==> config.mk <==
export PLATFORM = asap7
export DESIGN_NAME = bus_arbiter_2_flat
export DESIGN_NICKNAME = d
export VERILOG_FILES = /design/src/rtl/bus_arbiter_2_if.sv /design/src/rtl/bus_arbiter_2.sv /design/src/flat_wrapper.sv
export SDC_FILE = /design/constraint.sdc
export NUM_CORES = 1
export LEC_CHECK = 0
export BUFFER_PORTS_ARGS = -buffer_cell BUFx2_ASAP7_75t_R
export CORE_AREA = 1.5 1.5 11.5 12.6
export CORNER = BC
export CTS_CLUSTER_SIZE = 14
export DETAILED_ROUTE_END_ITERATION = 7
export DIE_AREA = 0 0 13 14.1
export PLACE_DENSITY_LB_ADDON = 0.3
export SETUP_SLACK_MARGIN = 30.0
export SYNTH_ARGS = -nofsm -noshare
export SYNTH_HDL_FRONTEND = slang
export SYNTH_SLANG_ARGS = --single-unit
==> constraint.sdc <==
# times in ps, capacitances in fF
create_clock -name clk -period 260 [get_ports clk]
set_input_delay 52 -clock clk [delete_from_list [all_inputs] [get_ports clk]]
set_output_delay 52 -clock clk [all_outputs]
set_load 0.5 [all_outputs]
==> src/rtl/bus_arbiter_2_if.sv <==
`default_nettype none
// ============================================================================
// Module   : bus_arbiter_2_if
// Brief    : Host, downstream and status signals of the two-host bus arbiter.
// Revision : 1.0 - initial release
// ============================================================================
interface bus_arbiter_2_if;
  logic [31:0] host0_address;
  logic [31:0] host0_data_write;
  logic [3:0]  host0_write_mask;
  logic        host0_wen;
  logic        host0_ren;
  logic [31:0] host0_data_read;
  logic        host0_ready;

  logic [31:0] host1_address;
  logic [31:0] host1_data_write;
  logic [3:0]  host1_write_mask;
  logic        host1_wen;
  logic        host1_ren;
  logic [31:0] host1_data_read;
  logic        host1_ready;

  logic [31:0] bus_address;
  logic [31:0] bus_data_write;
  logic [3:0]  bus_write_mask;
  logic        bus_wen;
  logic        bus_ren;
  logic [31:0] bus_data_read;
  logic        bus_ready;

  logic [1:0]  grant;
  logic        timeout_err;
  logic        timeout_src;
  logic        err_clear;

  // Arbiter side
  modport slave (
    input  host0_address, host0_data_write, host0_write_mask, host0_wen, host0_ren,
    output host0_data_read, host0_ready,
    input  host1_address, host1_data_write, host1_write_mask, host1_wen, host1_ren,
    output host1_data_read, host1_ready,
    output bus_address, bus_data_write, bus_write_mask, bus_wen, bus_ren,
    input  bus_data_read, bus_ready,
    output grant, timeout_err, timeout_src,
    input  err_clear
  );

  // Environment side: hosts, device and error management
  modport master (
    output host0_address, host0_data_write, host0_write_mask, host0_wen, host0_ren,
    input  host0_data_read, host0_ready,
    output host1_address, host1_data_write, host1_write_mask, host1_wen, host1_ren,
    input  host1_data_read, host1_ready,
    input  bus_address, bus_data_write, bus_write_mask, bus_wen, bus_ren,
    output bus_data_read, bus_ready,
    input  grant, timeout_err, timeout_src,
    output err_clear
  );
endinterface
`default_nettype wire

==> src/rtl/bus_arbiter_2.sv <==
`default_nettype none
// ============================================================================
// Module   : bus_arbiter_2
// Brief    : Two-host round-robin bus arbiter with per-transaction watchdog.
// Revision : 1.0 - initial release
// ============================================================================
module bus_arbiter_2 #(
  parameter int unsigned TIMEOUT  = 255,
  parameter logic [31:0] ERR_DATA = 32'hDEAD_BEEF
) (
  input  logic           clk,
  input  logic           rst,
  bus_arbiter_2_if.slave arb
);

  localparam int c_CNT_W = (TIMEOUT == 0) ? 1 : $clog2(TIMEOUT + 1);
  localparam logic [c_CNT_W-1:0] c_TIMEOUT = c_CNT_W'(TIMEOUT);
  localparam logic [c_CNT_W-1:0] c_CNT_MAX = {c_CNT_W{1'b1}};
  localparam logic               c_WD_EN   = (TIMEOUT != 0);

  localparam logic [0:0] c_IDLE = 1'b0;
  localparam logic [0:0] c_BUSY = 1'b1;

  logic [0:0]         r_state;
  logic [1:0]         r_grant;
  logic               r_owner;
  logic               r_last_owner;
  logic [c_CNT_W-1:0] r_cnt;
  logic               r_timeout_err;
  logic               r_timeout_src;

  logic        w_busy;
  logic        w_req0;
  logic        w_req1;
  logic        w_own_wen;
  logic        w_own_ren;
  logic        w_own_req;
  logic        w_done_ok;
  logic        w_expire;
  logic        w_complete;
  logic        w_pick;
  logic [31:0] w_cpl_data;

  always_comb begin
    w_busy     = (r_state == c_BUSY);
    w_req0     = arb.host0_wen | arb.host0_ren;
    w_req1     = arb.host1_wen | arb.host1_ren;
    w_own_wen  = r_owner ? arb.host1_wen : arb.host0_wen;
    w_own_ren  = r_owner ? arb.host1_ren : arb.host0_ren;
    w_own_req  = w_own_wen | w_own_ren;
    // A real device completion wins over a same-cycle watchdog expiry
    w_done_ok  = w_busy & arb.bus_ready;
    w_expire   = w_busy & ~arb.bus_ready & c_WD_EN & (r_cnt == c_TIMEOUT);
    w_complete = w_done_ok | w_expire;
    w_pick     = (w_req0 & w_req1) ? ~r_last_owner : w_req1;
    w_cpl_data = w_done_ok ? arb.bus_data_read : ERR_DATA;
  end

  assign arb.bus_address    = w_busy ? (r_owner ? arb.host1_address    : arb.host0_address)    : 32'h0;
  assign arb.bus_data_write = w_busy ? (r_owner ? arb.host1_data_write : arb.host0_data_write) : 32'h0;
  assign arb.bus_write_mask = w_busy ? (r_owner ? arb.host1_write_mask : arb.host0_write_mask) : 4'h0;
  assign arb.bus_wen        = w_busy & ~w_expire & w_own_wen;
  assign arb.bus_ren        = w_busy & ~w_expire & w_own_ren;

  assign arb.host0_ready     = w_complete & ~r_owner;
  assign arb.host1_ready     = w_complete & r_owner;
  assign arb.host0_data_read = (w_complete & ~r_owner) ? w_cpl_data : 32'h0;
  assign arb.host1_data_read = (w_complete & r_owner)  ? w_cpl_data : 32'h0;

  assign arb.grant       = r_grant;
  assign arb.timeout_err = r_timeout_err;
  assign arb.timeout_src = r_timeout_src;

  always_ff @(posedge clk or posedge rst) begin
    if (rst) begin
      r_state      <= c_IDLE;
      r_grant      <= 2'b00;
      r_owner      <= 1'b0;
      r_last_owner <= 1'b1;
      r_cnt        <= '0;
    end else begin
      case (r_state)
        c_IDLE: begin
          if (w_req0 | w_req1) begin
            r_state <= c_BUSY;
            r_owner <= w_pick;
            r_grant <= w_pick ? 2'b10 : 2'b01;
            r_cnt   <= '0;
          end
        end
        default: begin
          if (w_complete) begin
            r_state      <= c_IDLE;
            r_grant      <= 2'b00;
            r_last_owner <= r_owner;
          end else if (!w_own_req) begin
            // Abandoned transaction: fairness history is left untouched
            r_state <= c_IDLE;
            r_grant <= 2'b00;
          end else if (r_cnt != c_CNT_MAX) begin
            r_cnt <= r_cnt + 1'b1;
          end
        end
      endcase
    end
  end

  always_ff @(posedge clk or posedge rst) begin
    if (rst) begin
      r_timeout_err <= 1'b0;
      r_timeout_src <= 1'b0;
    end else if (w_expire) begin
      r_timeout_err <= 1'b1;
      r_timeout_src <= r_owner;
    end else if (arb.err_clear) begin
      r_timeout_err <= 1'b0;
    end
  end

endmodule
`default_nettype wire

==> src/flat_wrapper.sv <==
// flat-port wrapper written by rule: the top's interface ports become plain ports
module bus_arbiter_2_flat 
#(
  parameter int unsigned TIMEOUT  = 255,
  parameter logic [31:0] ERR_DATA = 32'hDEAD_BEEF
)
  (clk, rst, arb_host0_address, arb_host0_data_write, arb_host0_write_mask, arb_host0_wen, arb_host0_ren, arb_host0_data_read, arb_host0_ready, arb_host1_address, arb_host1_data_write, arb_host1_write_mask, arb_host1_wen, arb_host1_ren, arb_host1_data_read, arb_host1_ready, arb_bus_address, arb_bus_data_write, arb_bus_write_mask, arb_bus_wen, arb_bus_ren, arb_bus_data_read, arb_bus_ready, arb_grant, arb_timeout_err, arb_timeout_src, arb_err_clear);
  bus_arbiter_2_if arb_i ();
  input  logic clk;
  input  logic rst;
  input wire logic [$bits(arb_i.host0_address)-1:0] arb_host0_address;
  input wire logic [$bits(arb_i.host0_data_write)-1:0] arb_host0_data_write;
  input wire logic [$bits(arb_i.host0_write_mask)-1:0] arb_host0_write_mask;
  input wire logic [$bits(arb_i.host0_wen)-1:0] arb_host0_wen;
  input wire logic [$bits(arb_i.host0_ren)-1:0] arb_host0_ren;
  output wire logic [$bits(arb_i.host0_data_read)-1:0] arb_host0_data_read;
  output wire logic [$bits(arb_i.host0_ready)-1:0] arb_host0_ready;
  input wire logic [$bits(arb_i.host1_address)-1:0] arb_host1_address;
  input wire logic [$bits(arb_i.host1_data_write)-1:0] arb_host1_data_write;
  input wire logic [$bits(arb_i.host1_write_mask)-1:0] arb_host1_write_mask;
  input wire logic [$bits(arb_i.host1_wen)-1:0] arb_host1_wen;
  input wire logic [$bits(arb_i.host1_ren)-1:0] arb_host1_ren;
  output wire logic [$bits(arb_i.host1_data_read)-1:0] arb_host1_data_read;
  output wire logic [$bits(arb_i.host1_ready)-1:0] arb_host1_ready;
  output wire logic [$bits(arb_i.bus_address)-1:0] arb_bus_address;
  output wire logic [$bits(arb_i.bus_data_write)-1:0] arb_bus_data_write;
  output wire logic [$bits(arb_i.bus_write_mask)-1:0] arb_bus_write_mask;
  output wire logic [$bits(arb_i.bus_wen)-1:0] arb_bus_wen;
  output wire logic [$bits(arb_i.bus_ren)-1:0] arb_bus_ren;
  input wire logic [$bits(arb_i.bus_data_read)-1:0] arb_bus_data_read;
  input wire logic [$bits(arb_i.bus_ready)-1:0] arb_bus_ready;
  output wire logic [$bits(arb_i.grant)-1:0] arb_grant;
  output wire logic [$bits(arb_i.timeout_err)-1:0] arb_timeout_err;
  output wire logic [$bits(arb_i.timeout_src)-1:0] arb_timeout_src;
  input wire logic [$bits(arb_i.err_clear)-1:0] arb_err_clear;
  assign arb_i.host0_address = arb_host0_address;
  assign arb_i.host0_data_write = arb_host0_data_write;
  assign arb_i.host0_write_mask = arb_host0_write_mask;
  assign arb_i.host0_wen = arb_host0_wen;
  assign arb_i.host0_ren = arb_host0_ren;
  assign arb_host0_data_read = arb_i.host0_data_read;
  assign arb_host0_ready = arb_i.host0_ready;
  assign arb_i.host1_address = arb_host1_address;
  assign arb_i.host1_data_write = arb_host1_data_write;
  assign arb_i.host1_write_mask = arb_host1_write_mask;
  assign arb_i.host1_wen = arb_host1_wen;
  assign arb_i.host1_ren = arb_host1_ren;
  assign arb_host1_data_read = arb_i.host1_data_read;
  assign arb_host1_ready = arb_i.host1_ready;
  assign arb_bus_address = arb_i.bus_address;
  assign arb_bus_data_write = arb_i.bus_data_write;
  assign arb_bus_write_mask = arb_i.bus_write_mask;
  assign arb_bus_wen = arb_i.bus_wen;
  assign arb_bus_ren = arb_i.bus_ren;
  assign arb_i.bus_data_read = arb_bus_data_read;
  assign arb_i.bus_ready = arb_bus_ready;
  assign arb_grant = arb_i.grant;
  assign arb_timeout_err = arb_i.timeout_err;
  assign arb_timeout_src = arb_i.timeout_src;
  assign arb_i.err_clear = arb_err_clear;
  bus_arbiter_2 #(.TIMEOUT(TIMEOUT), .ERR_DATA(ERR_DATA)) u_core (.clk(clk), .rst(rst), .arb(arb_i));
endmodule
==> impl_metrics.py, run 1 <==
metrics = {
    "clock_tree": {
        "cts_buffers": 3,
        "clkSlewWorstSetupHoldPaths_ps": 15,
        "clk_path_buf_depth": 2,
        "cts.sink_count": 15,
        "clkLatencyLatePin_ps": 38,
        "h-tree-depth": 1,
        "cts_hold_buf": 0,
        "cts_tree": "done",
        "root_buffer": "BUFx4",
    },
    "die": {
        "ios": 316,
        "row_count": 40,
        "dieHeight_um": 14.1,
        "die-area_um2": 183,
        "core_um2": 107,
        "start_util": 0.385,
        "die_x_um": 13,
    },
    "power_and_ir_drop": {
        "power.density_nw_per_um2": 28400,
        "power.leakage_nw": 62.9,
        "p_total_w": 0.00233,
        "ir_drop_mv": 12.0,
    },
    "global_route": {
        "grt_use_m4": 0.0617,
        "gr-total-overflow": 0,
        "grt_pass1_vias": 5279,
        "grt_use_total": 0.132,
        "use_m2": 0.248,
        "grt_first_pass_wirelength_mm": 3.03,
        "m3_usage": 0.273,
        "grt.busiest_layer": "M3",
        "grt_max_degree": 49,
    },
    "yosys": {
        "syn-cell-area_um2": 41.3,
        "yosys_warnings": 1,
        "synthFlopType": "DFFASRHQNx1",
        "yosysSeqAreaShare": 0.138,
        "syn_avg_cell_area_um2": 0.102,
        "ys_top_cells_by_area": "AND2x2 30%, AO21x1 16%, DFFASRHQNx1 14%",
        "synthArstFlopShare": 1.00,
        "synth_top_area_cell": "AND2x2",
        "synth-seq-cells": 15,
        "netlist.area_leader.share": 0.297,
        "ys_types": 30,
        "synthCells": 405,
    },
    "setup_path": {
        "cp_data_arrival_time_ps": 220,
        "cp.required_ps": 208,
        "cp-end-kind": "output pin",
        "startpoint_type": "flop",
        "path_class": "flop to output pin",
        "worst-r2r-cell-count": 7,
        "critPathMaxFanout": 7,
    },
    "timing": {
        "finalSetupViolCount": 50,
        "worst_pin_slew_ps": 107,
        "hold_violations": 0,
        "final.min_clock_period_ps": 272,
        "timing.fmax_mhz": 3680,
        "rsz0062_at_grt": "true",
        "tns_ps": -420,
        "final-max-slew-violation-count": 0,
        "period_share": 1.05,
        "clock_skew_ps": 2.27,
        "fin_ws_ps": -11.8,
        "timing.slew.headroom": 0.664,
    },
    "worst_hold_path": {
        "whs_path_depth": 2,
        "hold_path.class": "input pin to flop",
    },
    "final_layout": {
        "seqCellArea_um2": 5.69,
        "num-fill-cells": 451,
        "area_growth_pct": 98.5,
        "diodes": 0,
        "utilization": 0.763,
        "drive_gt1_frac": 0.783,
        "final_nets": 948,
        "multiInputGateArea_um2": 37.0,
    },
    "drt": {
        "num_vias": 5862,
        "vias_per_cell": 6.89,
        "ant_nets": 0,
        "wl_per_cell_um": 2.64,
        "drt-total-wl_mm": 2.25,
        "drc_errors": 0,
        "drt_iter0_drc": 81,
        "drt_pass1_iterations": 3,
    },
    "placement": {
        "gp_congestion": 0.559,
        "hpwlAfterDp_mm": 1.55,
        "io_buffers": 315,
    },
    "run_status": {
        "status": "finished, violations left",
        "violations": "setup timing",
    },
    "job": {
        "maxCapViolCount": 0,
    },
}
[final cells by class]
cell class / count / area share
Tie cell: 15 / 0.00801
Timing Repair Buffer: 379 / 0.422
Multi-Input combinational cell: 338 / 0.452
Sequential cell: 15 / 0.0694
Tap cell: 80 / 0.0285
Clock buffer: 4 / 0.00463
Timing Repair inverter: 3 / 0.00498
Inverter: 17 / 0.0103
[routing by layer]
layer	wire length (um)	part of all wire	up-vias
M1	-	-	2083
M2	657	0.29	2978
M3	1050	0.47	606
M4	340	0.15	195
M5	202	0.090	0
M6	0	0	0
M7	0	0	-
[cells by family after synthesis]
| group | Yosys count | synth area share |
|---|---|---|
| AOI/OAI and AO/OA | 142 | 0.343 |
| and+or+nand+nor | 189 | 0.417 |
| other | 1 | 0.00106 |
| DFF | 15 | 0.138 |
| xor gates and xnor gates | 1 | 0.00389 |
| buffers and inverters | 57 | 0.0978 |
[flip-flops by register name, summed over array words and instances (netlist names)]
| signal | count |
|---|---|
| u_core.arb.grant | 2 |
| u_core.arb.timeout_err | 1 |
| u_core.arb.timeout_src | 1 |
| u_core.r_cnt | 8 |
| u_core.r_last_owner | 1 |
| u_core.r_owner | 1 |
| u_core.r_state | 1 |
[cells in the mapped netlist, types with 2 or more instances]
master / count
BUFx3: 3
OR5x1: 2
NOR2x1: 9
INVx1: 17
OAI21x1: 4
AND2x2: 140
AO221x2: 5
AO21x1: 75
NOR3x2: 2
OR3x4: 2
OR3x1: 4
OA211x2: 2
BUFx6f: 4
BUFx2: 32
AND3x1: 21
AND5x1: 2
AND4x2: 2
OA21x2: 50
OR2x2: 3
DFFASRHQNx1: 15
NAND2x1: 2
[cells in the final DEF (no fill, tap or decap), types with 2 or more instances in the layout]
cell	count
OA211x2	2
AND2x2	79
OR2x2	3
BUFx2	183
INVx8	3
AND2x4	61
NAND2x1	2
TIEHIx1	15
AND4x2	2
NOR2x1	9
AO221x2	5
BUFx12f	13
OA21x2	50
AO21x1	75
NOR3x2	8
BUFx4	4
BUFx6f	28
OR3x1	3
DFFASRHQNx1	15
INVx1	16
BUFx3	153
AND3x1	21
OR3x4	2
OAI21x1	4
[final timing paths]
path	slack, ps	from	endpoint
min	20	arb_err_clear	u_core.arb.timeout_err$_DFFE_PP0P_
max	-12	u_core.r_cnt[1]$_DFFE_PP0P_	arb_host0_data_read[16]
max reg2reg	15	u_core.r_owner$_DFFE_PP0P_	u_core.r_cnt[5]$_DFFE_PP0P_
min in group asynchronous	33	rst	u_core.r_cnt[2]$_DFFE_PP0P_
max in group asynchronous	185	rst	u_core.r_last_owner$_DFFE_PP1P_
min reg2reg	39	u_core.arb.timeout_err$_DFFE_PP0P_	u_core.arb.timeout_err$_DFFE_PP0P_
[metrics by stage]
| stage | hold WS [ps] | worst slack, ps | cell area [um2] | std cells |
|---|---|---|---|---|
| 6_report | 19.9 | -11.8 | 81.9 | 851 |
| 4_1_cts | 19.8 | -9.63 | 77.3 | 829 |
| 2_1_floorplan | 37.0 | 27.3 | 42.0 | 419 |
| 3_5_place_dp | 38.6 | 23.2 | 65.4 | 788 |
| 3_3_place_gp | 38.4 | 25.6 | 65.4 | 788 |
| 5_1_grt | 19.3 | -16.1 | 81.9 | 851 |
[power by group]
group	internal [W]	switching, W	leakage [nW]	total, W
combinational	0.00134	0.000817	61.1	0.00216
clock	0.0000326	0.0000291	0.272	0.0000616
sequential	0.0000946	0.0000161	1.61	0.000111
[repair_timing]
| item | CTS | global route |
|---|---|---|
| cloned | 18 | 7 |
| pin swaps | 88 | 53 |
| gates resized for setup | 259 | 35 |
| setup buffers | 19 | 15 |
| setup endpoints to repair | 127 | 139 |
[worst max-delay path, stage by stage, from the launching register on]
cell         delay [ps]
DFFASRHQNx1          45
OR5x1                40
OA31x2               25
BUFx4f               21
NOR3x2               16
OA21x2               20
BUFx3                12
(Power assumes the default switching activity.)
==> run 2, diff against run 1 <==
CORE_AREA = 1.5 1.5 11.9 13.1   (was 1.5 1.5 11.5 12.6)
CTS_BUF_LIST = BUFx16f_ASAP7_75t_R   (was unset)
DIE_AREA = 0 0 13.4 14.6   (was 0 0 13 14.1)
clock period = 250 ps   (was 260 ps; I/O delays follow)
==> run 2 against run 1 <==
  * Critical path type unchanged
  * Worst hold slack better by 8.8 ps
  * Core utilization down 8.0 points
  * Combinational power about the same
  * Clock skew down 0.63 ps
  * Final cell count down 1.5%
  * Largest power group unchanged
  * Clock power up 150%
  * Largest cell class unchanged
  * Power up 3.5%
  * The flow still finishes with violations (setup timing)
  * Routed wire length down 4.9%
  * Sequential share of layout area up 0.13 points
  * Final area down 1.9%
==> impl_metrics.py, run 2 (synthesis gave the netlist of run 1 again) <==
metrics = {
    "run_status": {
        "status": "finished, violations left",
        "violations": "setup timing",
    },
    "worst_hold_path": {
        "hold_path_end": "u_core.arb.timeout_err$_DFFE_PP0P_",
        "worstHoldStart": "arb_err_clear",
        "whs_path_depth": 2,
        "hold_path.class": "input pin to flop",
    },
    "setup_path": {
        "critPathMaxFanout": 13,
        "worst-r2r-cell-count": 6,
        "crit_family": "simple AND/OR/NAND/NOR gates",
        "cp.required_ps": 200,
        "r2r_slack_ps": 35,
        "reg2reg_to": "u_core.r_cnt[5]$_DFFE_PP0P_",
        "crit_path_max_incr_delay_ps": 42,
        "path_class": "flop to output pin",
        "r2r_start": "u_core.r_owner$_DFFE_PP0P_",
        "cp_data_arrival_time_ps": 202,
        "cp-end-kind": "output pin",
        "startpoint_type": "flop",
        "path_cells": "OR5x1, OA31x2, NOR3x2, BUFx6f, OA21x2, BUFx3",
        "slowest_stage": "DFFASRHQNx1",
        "startpoint": "u_core.r_cnt[3]$_DFFE_PP0P_",
        "path_buf_inv": 2,
    },
    "clock_tree": {
        "cts_buffers": 3,
        "clkSlewWorstSetupHoldPaths_ps": 8,
        "root_buffer": "BUFx16f",
        "h-tree-depth": 1,
        "clkLatencyLatePin_ps": 28,
        "cts_tree": "done",
        "cts_hold_buf": 0,
        "clk_path_buf_depth": 2,
        "cts.sink_count": 15,
    },
    "drt": {
        "drc_errors": 0,
        "drt-total-wl_mm": 2.14,
        "vias_per_cell": 6.66,
        "drt_pass1_iterations": 4,
        "wl_per_cell_um": 2.55,
        "num_vias": 5580,
        "ant_nets": 0,
        "drt_iter0_drc": 123,
    },
    "final_layout": {
        "stdcell_area_um2": 80.4,
        "largest_register_ffs": 8,
        "final_nets": 931,
        "largest-register": "u_core.r_cnt",
        "drive_gt1_frac": 0.776,
        "final_common_cell": "BUFx2",
        "area_growth_pct": 94.7,
        "final_cell_mix": "195 x BUFx2, 139 x BUFx3, 75 x AO21x1",
        "utilization": 0.684,
        "diodes": 0,
    },
    "placement": {
        "gp_congestion": 0.593,
        "io_buffers": 315,
        "dpl_cell_area_um2": 66.2,
        "hpwlAfterDp_mm": 1.53,
    },
    "timing": {
        "rsz0062_at_grt": "true",
        "worst_pin_slew_ps": 96.3,
        "clock_skew_ps": 1.64,
        "finalSetupViolCount": 35,
        "timing.fmax_mhz": 3970,
        "final.min_clock_period_ps": 252,
        "final-max-slew-violation-count": 0,
        "hold_violations": 0,
        "period_share": 1.01,
        "fin_ws_ps": -2.01,
        "timing.slew.headroom": 0.699,
    },
    "power_and_ir_drop": {
        "power.sequential.fraction": 0.048,
        "power.leakage_nw": 63.8,
        "ir_drop_mv": 16.5,
        "switching_share": 0.347,
        "power.share.clock": 0.063,
        "power_frac_comb": 0.890,
        "net-switching-power_w": 0.000836,
        "power.density_nw_per_um2": 30000,
        "internal-power_w": 0.00157,
    },
    "die": {
        "die_x_um": 13.4,
        "dieHeight_um": 14.6,
        "start_util": 0.351,
        "die-area_um2": 196,
        "ios": 316,
        "row_count": 42,
        "core_um2": 118,
    },
    "global_route": {
        "grt_use_total": 0.123,
        "grt_max_degree": 49,
        "gr-total-overflow": 0,
        "grt_pass1_vias": 5241,
        "grt_first_pass_wirelength_mm": 3.04,
    },
    "job": {
        "maxCapViolCount": 0,
    },
}
## run 2: cell types whose count changed in the layout (fill, tap and decap cells not counted), sizes merged
| cell | before | now |
|---|---|---|
| BUF | 383 | 374 |
| NOR3 | 8 | 2 |
| INV | 20 | 18 |
## run 2: layer usage
metal | up-vias | track usage | routed length (um)
M4 | 202 | 0.0534 | 299
M1 | 2043 | - | -
M6 | 0 | 0 | 0
M5 | 0 | 0.0614 | 204
M7 | - | 0 | 0
M2 | 2753 | 0.235 | 637
M3 | 582 | 0.250 | 997
## run 2: through the flow
| stage | TNS, ps | power [W] | setup slack, ps | hold slack [ps] | std cells |
|---|---|---|---|---|---|
| global placement | 0 | 0.00158 | 27.9 | 37.8 | 796 |
| global route | -221 | 0.00248 | -6.77 | 27.6 | 838 |
| floorplan | 0 | 0.00112 | 19.3 | 37.0 | 419 |
| finish | -25.7 | 0.00241 | -2.01 | 28.6 | 838 |
| detailed placement | 0 | 0.00159 | 25.5 | 38.5 | 796 |
| CTS | -4.82 | 0.00236 | -0.996 | 28.6 | 835 |
## run 2: worst max path at each step
stage / endpoint / depth (start not counted)
global placement: arb_host0_data_read[28] / 7
CTS: arb_host0_data_read[26] / 6
detailed placement: arb_host0_data_read[26] / 6
finish: arb_host0_data_read[21] / 6
floorplan: arb_host0_data_read[19] / 6
global route: arb_host0_data_read[26] / 6
## run 2: what timing repair did
item / CTS / global route
gates cloned: 20 / 1
setup buffers: 15 / 2
pin swaps: 64 / 15
endpoints found under the hold margin: 0 / 0
resized for setup: 238 / 7
setup endpoints to repair: 141 / 141
## run 2: worst register-to-register path, delay by kind of cell, from the launching register on
kind	cells	stage delay (ps)
AO/OA/AOI/OAI	3	88
buffers and inverters	2	43
flip-flops	1	48
AND/OR/NAND/NOR	1	22
## run 2: power by group through the flow
stage / sequential, W / combinational [W] / clock (W)
after floorplan: 0.000118 / 0.00100 / 0
after global placement: 0.000116 / 0.00147 / 0
after detailed placement: 0.000116 / 0.00147 / 0
after CTS: 0.000115 / 0.00210 / 0.000152
after global routing: 0.000116 / 0.00221 / 0.000156
final: 0.000115 / 0.00214 / 0.000151
## run 2: area by class of cell
cell class,instances,area (um2)
Clock buffer,3,0.962
Timing Repair Buffer,371,34.2
Fill cell,558,37.2
Clock inverter,1,0.0583
Sequential cell,15,5.69
Inverter,17,0.846
Multi-Input combinational cell,332,35.5
Tap cell,84,2.45
Tie cell,15,0.656
==> run 3, diff against run 2 <==
SKIP_LAST_GASP = 1   (was unset)
==> run 3 against run 2 <==
  * The flow still finishes with violations (setup timing)
  * Combinational power shrank 2%
  * Final area shrank 1.5%
  * Global-route usage fell by 0.10 points
  * First-iteration DRC count is 28% lower
  * Via count fell by 0.41%
  * Clock-buffer cell count unchanged
==> impl_metrics.py, run 3 (synthesis gave the netlist of run 1 again) <==
metrics = {
    "run_status": {
        "status": "finished, violations left",
        "violations": "setup timing",
    },
    "timing": {
        "hold_violations": 0,
        "finalSetupViolCount": 39,
        "tns_ps": -37.4,
        "period_share": 1.01,
        "final.min_clock_period_ps": 252,
        "final-max-slew-violation-count": 0,
        "timing.fmax_mhz": 3960,
        "timing.slew.headroom": 0.692,
        "worst_pin_slew_ps": 98.7,
        "clock_skew_ps": 1.70,
        "fin_ws_ps": -2.34,
        "hold_ws_ps": 28.3,
        "rsz0062_at_grt": "true",
    },
    "drt": {
        "ant_nets": 0,
        "drt-total-wl_mm": 2.14,
        "drt_iter0_drc": 89,
        "wl_per_cell_um": 2.56,
        "num_vias": 5557,
        "wl_m2_um": 651,
        "dr_wl_m3_um": 992,
        "drc_errors": 0,
        "vias_per_cell": 6.65,
        "wl_m4_um": 288,
        "drt_pass1_iterations": 3,
    },
    "global_route": {
        "gr-total-overflow": 0,
        "grt_use_total": 0.122,
        "grt_pass1_vias": 5243,
        "grt_first_pass_wirelength_mm": 3.03,
        "grt_max_degree": 49,
    },
    "clock_tree": {
        "h-tree-depth": 1,
        "cts_tree": "done",
        "clk_path_buf_depth": 2,
        "clkSlewWorstSetupHoldPaths_ps": 8,
        "root_buffer": "BUFx16f",
        "cts.sink_count": 15,
        "clkLatencyLatePin_ps": 28,
        "cts_buffers": 3,
        "cts_hold_buf": 0,
    },
    "die": {
        "start_util": 0.351,
        "core_um2": 118,
        "row_count": 42,
        "ios": 316,
        "die_x_um": 13.4,
        "die-area_um2": 196,
        "dieHeight_um": 14.6,
    },
    "final_layout": {
        "largest-register": "u_core.r_cnt",
        "final_common_cell": "BUFx2",
        "final_cell_mix": "247 x BUFx2, 87 x BUFx3, 75 x AO21x1",
        "drive_gt1_frac": 0.775,
        "diodes": 0,
        "num-fill-cells": 579,
        "stdcell_area_um2": 79.2,
        "area_growth_pct": 91.8,
        "largest_register_ffs": 8,
        "final_nets": 929,
    },
    "placement": {
        "hpwlAfterDp_mm": 1.53,
        "gp_congestion": 0.593,
        "io_buffers": 315,
        "post-place-ws_ps": 25.5,
        "dpl_cell_area_um2": 66.2,
    },
    "power_and_ir_drop": {
        "internal-power_w": 0.00152,
        "power.sequential.fraction": 0.049,
        "switching_share": 0.352,
        "net-switching-power_w": 0.000829,
        "power.leakage_nw": 61.9,
        "p_total_w": 0.00235,
        "power.share.clock": 0.064,
        "power_frac_comb": 0.887,
        "power.density_nw_per_um2": 29700,
        "ir_drop_mv": 17.1,
    },
    "setup_path": {
        "cp_data_arrival_time_ps": 202,
        "startpoint": "u_core.r_cnt[3]$_DFFE_PP0P_",
        "r2r_slack_ps": 36,
        "startpoint_type": "flop",
        "worst-r2r-cell-count": 7,
        "path_class": "flop to output pin",
        "reg2reg_to": "u_core.r_cnt[6]$_DFFE_PP0P_",
        "r2r_start": "u_core.r_owner$_DFFE_PP0P_",
        "cp.required_ps": 200,
        "crit_end": "arb_host0_data_read[27]",
        "cp-end-kind": "output pin",
        "critPathMaxFanout": 13,
    },
    "job": {
        "maxCapViolCount": 0,
    },
    "worst_hold_path": {
        "hold_path.class": "input pin to flop",
    },
}
run 3: critical path, stage by stage (launching register included):
cell,delay [ps]
DFFASRHQNx1,42
OR5x1,39
OA31x2,27
NOR3x2,14
BUFx6f,19
OA21x2,17
BUFx2,13
run 3: power by group through the flow:
stage | sequential, W | clock [W] | combinational (W)
after floorplan | 0.000118 | 0 | 0.00100
after global placement | 0.000116 | 0 | 0.00147
after detailed placement | 0.000116 | 0 | 0.00147
after CTS | 0.000115 | 0.000152 | 0.00203
after global routing | 0.000116 | 0.000156 | 0.00215
final | 0.000114 | 0.000152 | 0.00209
run 3: metal layers:
layer	part of all wire	track usage
M7	0	0
M6	0	0
M5	0.096	0.0597
M4	0.13	0.0510
M3	0.46	0.248
M2	0.30	0.235
run 3: what timing repair did:
action                                  4_1_cts  5_1_grt
setup buffers                                15        1
pin swaps                                    60       13
endpoints found under the hold margin         0        0
gates cloned                                 20        0
endpoints found under the setup margin      141      142
gates resized for setup                     166       22
run 3: metrics by stage:
stage,util,std cells
floorplan,-,419
global placement,0.563,796
detailed placement,0.563,796
CTS,0.664,835
global route,0.673,836
finish,0.673,836
run 3: cell type report:
cell class	count	area, um2	area share
Multi-Input combinational cell	332	35.5	0.448
Timing Repair Buffer	369	33.0	0.417
Tie cell	15	0.656	0.00829
Sequential cell	15	5.69	0.0718
Clock buffer	3	0.962	0.0122
Tap cell	84	2.45	0.0309
Inverter	17	0.846	0.0107
Clock inverter	1	0.0583	0.000737
run 3: worst min path at each step:
stage,startpoint,to,slack (ps),cells past startpoint
floorplan,u_core.arb.timeout_err$_DFFE_PP0P_,u_core.arb.timeout_err$_DFFE_PP0P_,37,1
global placement,u_core.arb.timeout_err$_DFFE_PP0P_,u_core.arb.timeout_err$_DFFE_PP0P_,38,1
detailed placement,u_core.arb.timeout_err$_DFFE_PP0P_,u_core.arb.timeout_err$_DFFE_PP0P_,39,1
CTS,arb_err_clear,u_core.arb.timeout_err$_DFFE_PP0P_,29,2
global route,arb_err_clear,u_core.arb.timeout_err$_DFFE_PP0P_,28,2
finish,arb_err_clear,u_core.arb.timeout_err$_DFFE_PP0P_,28,2
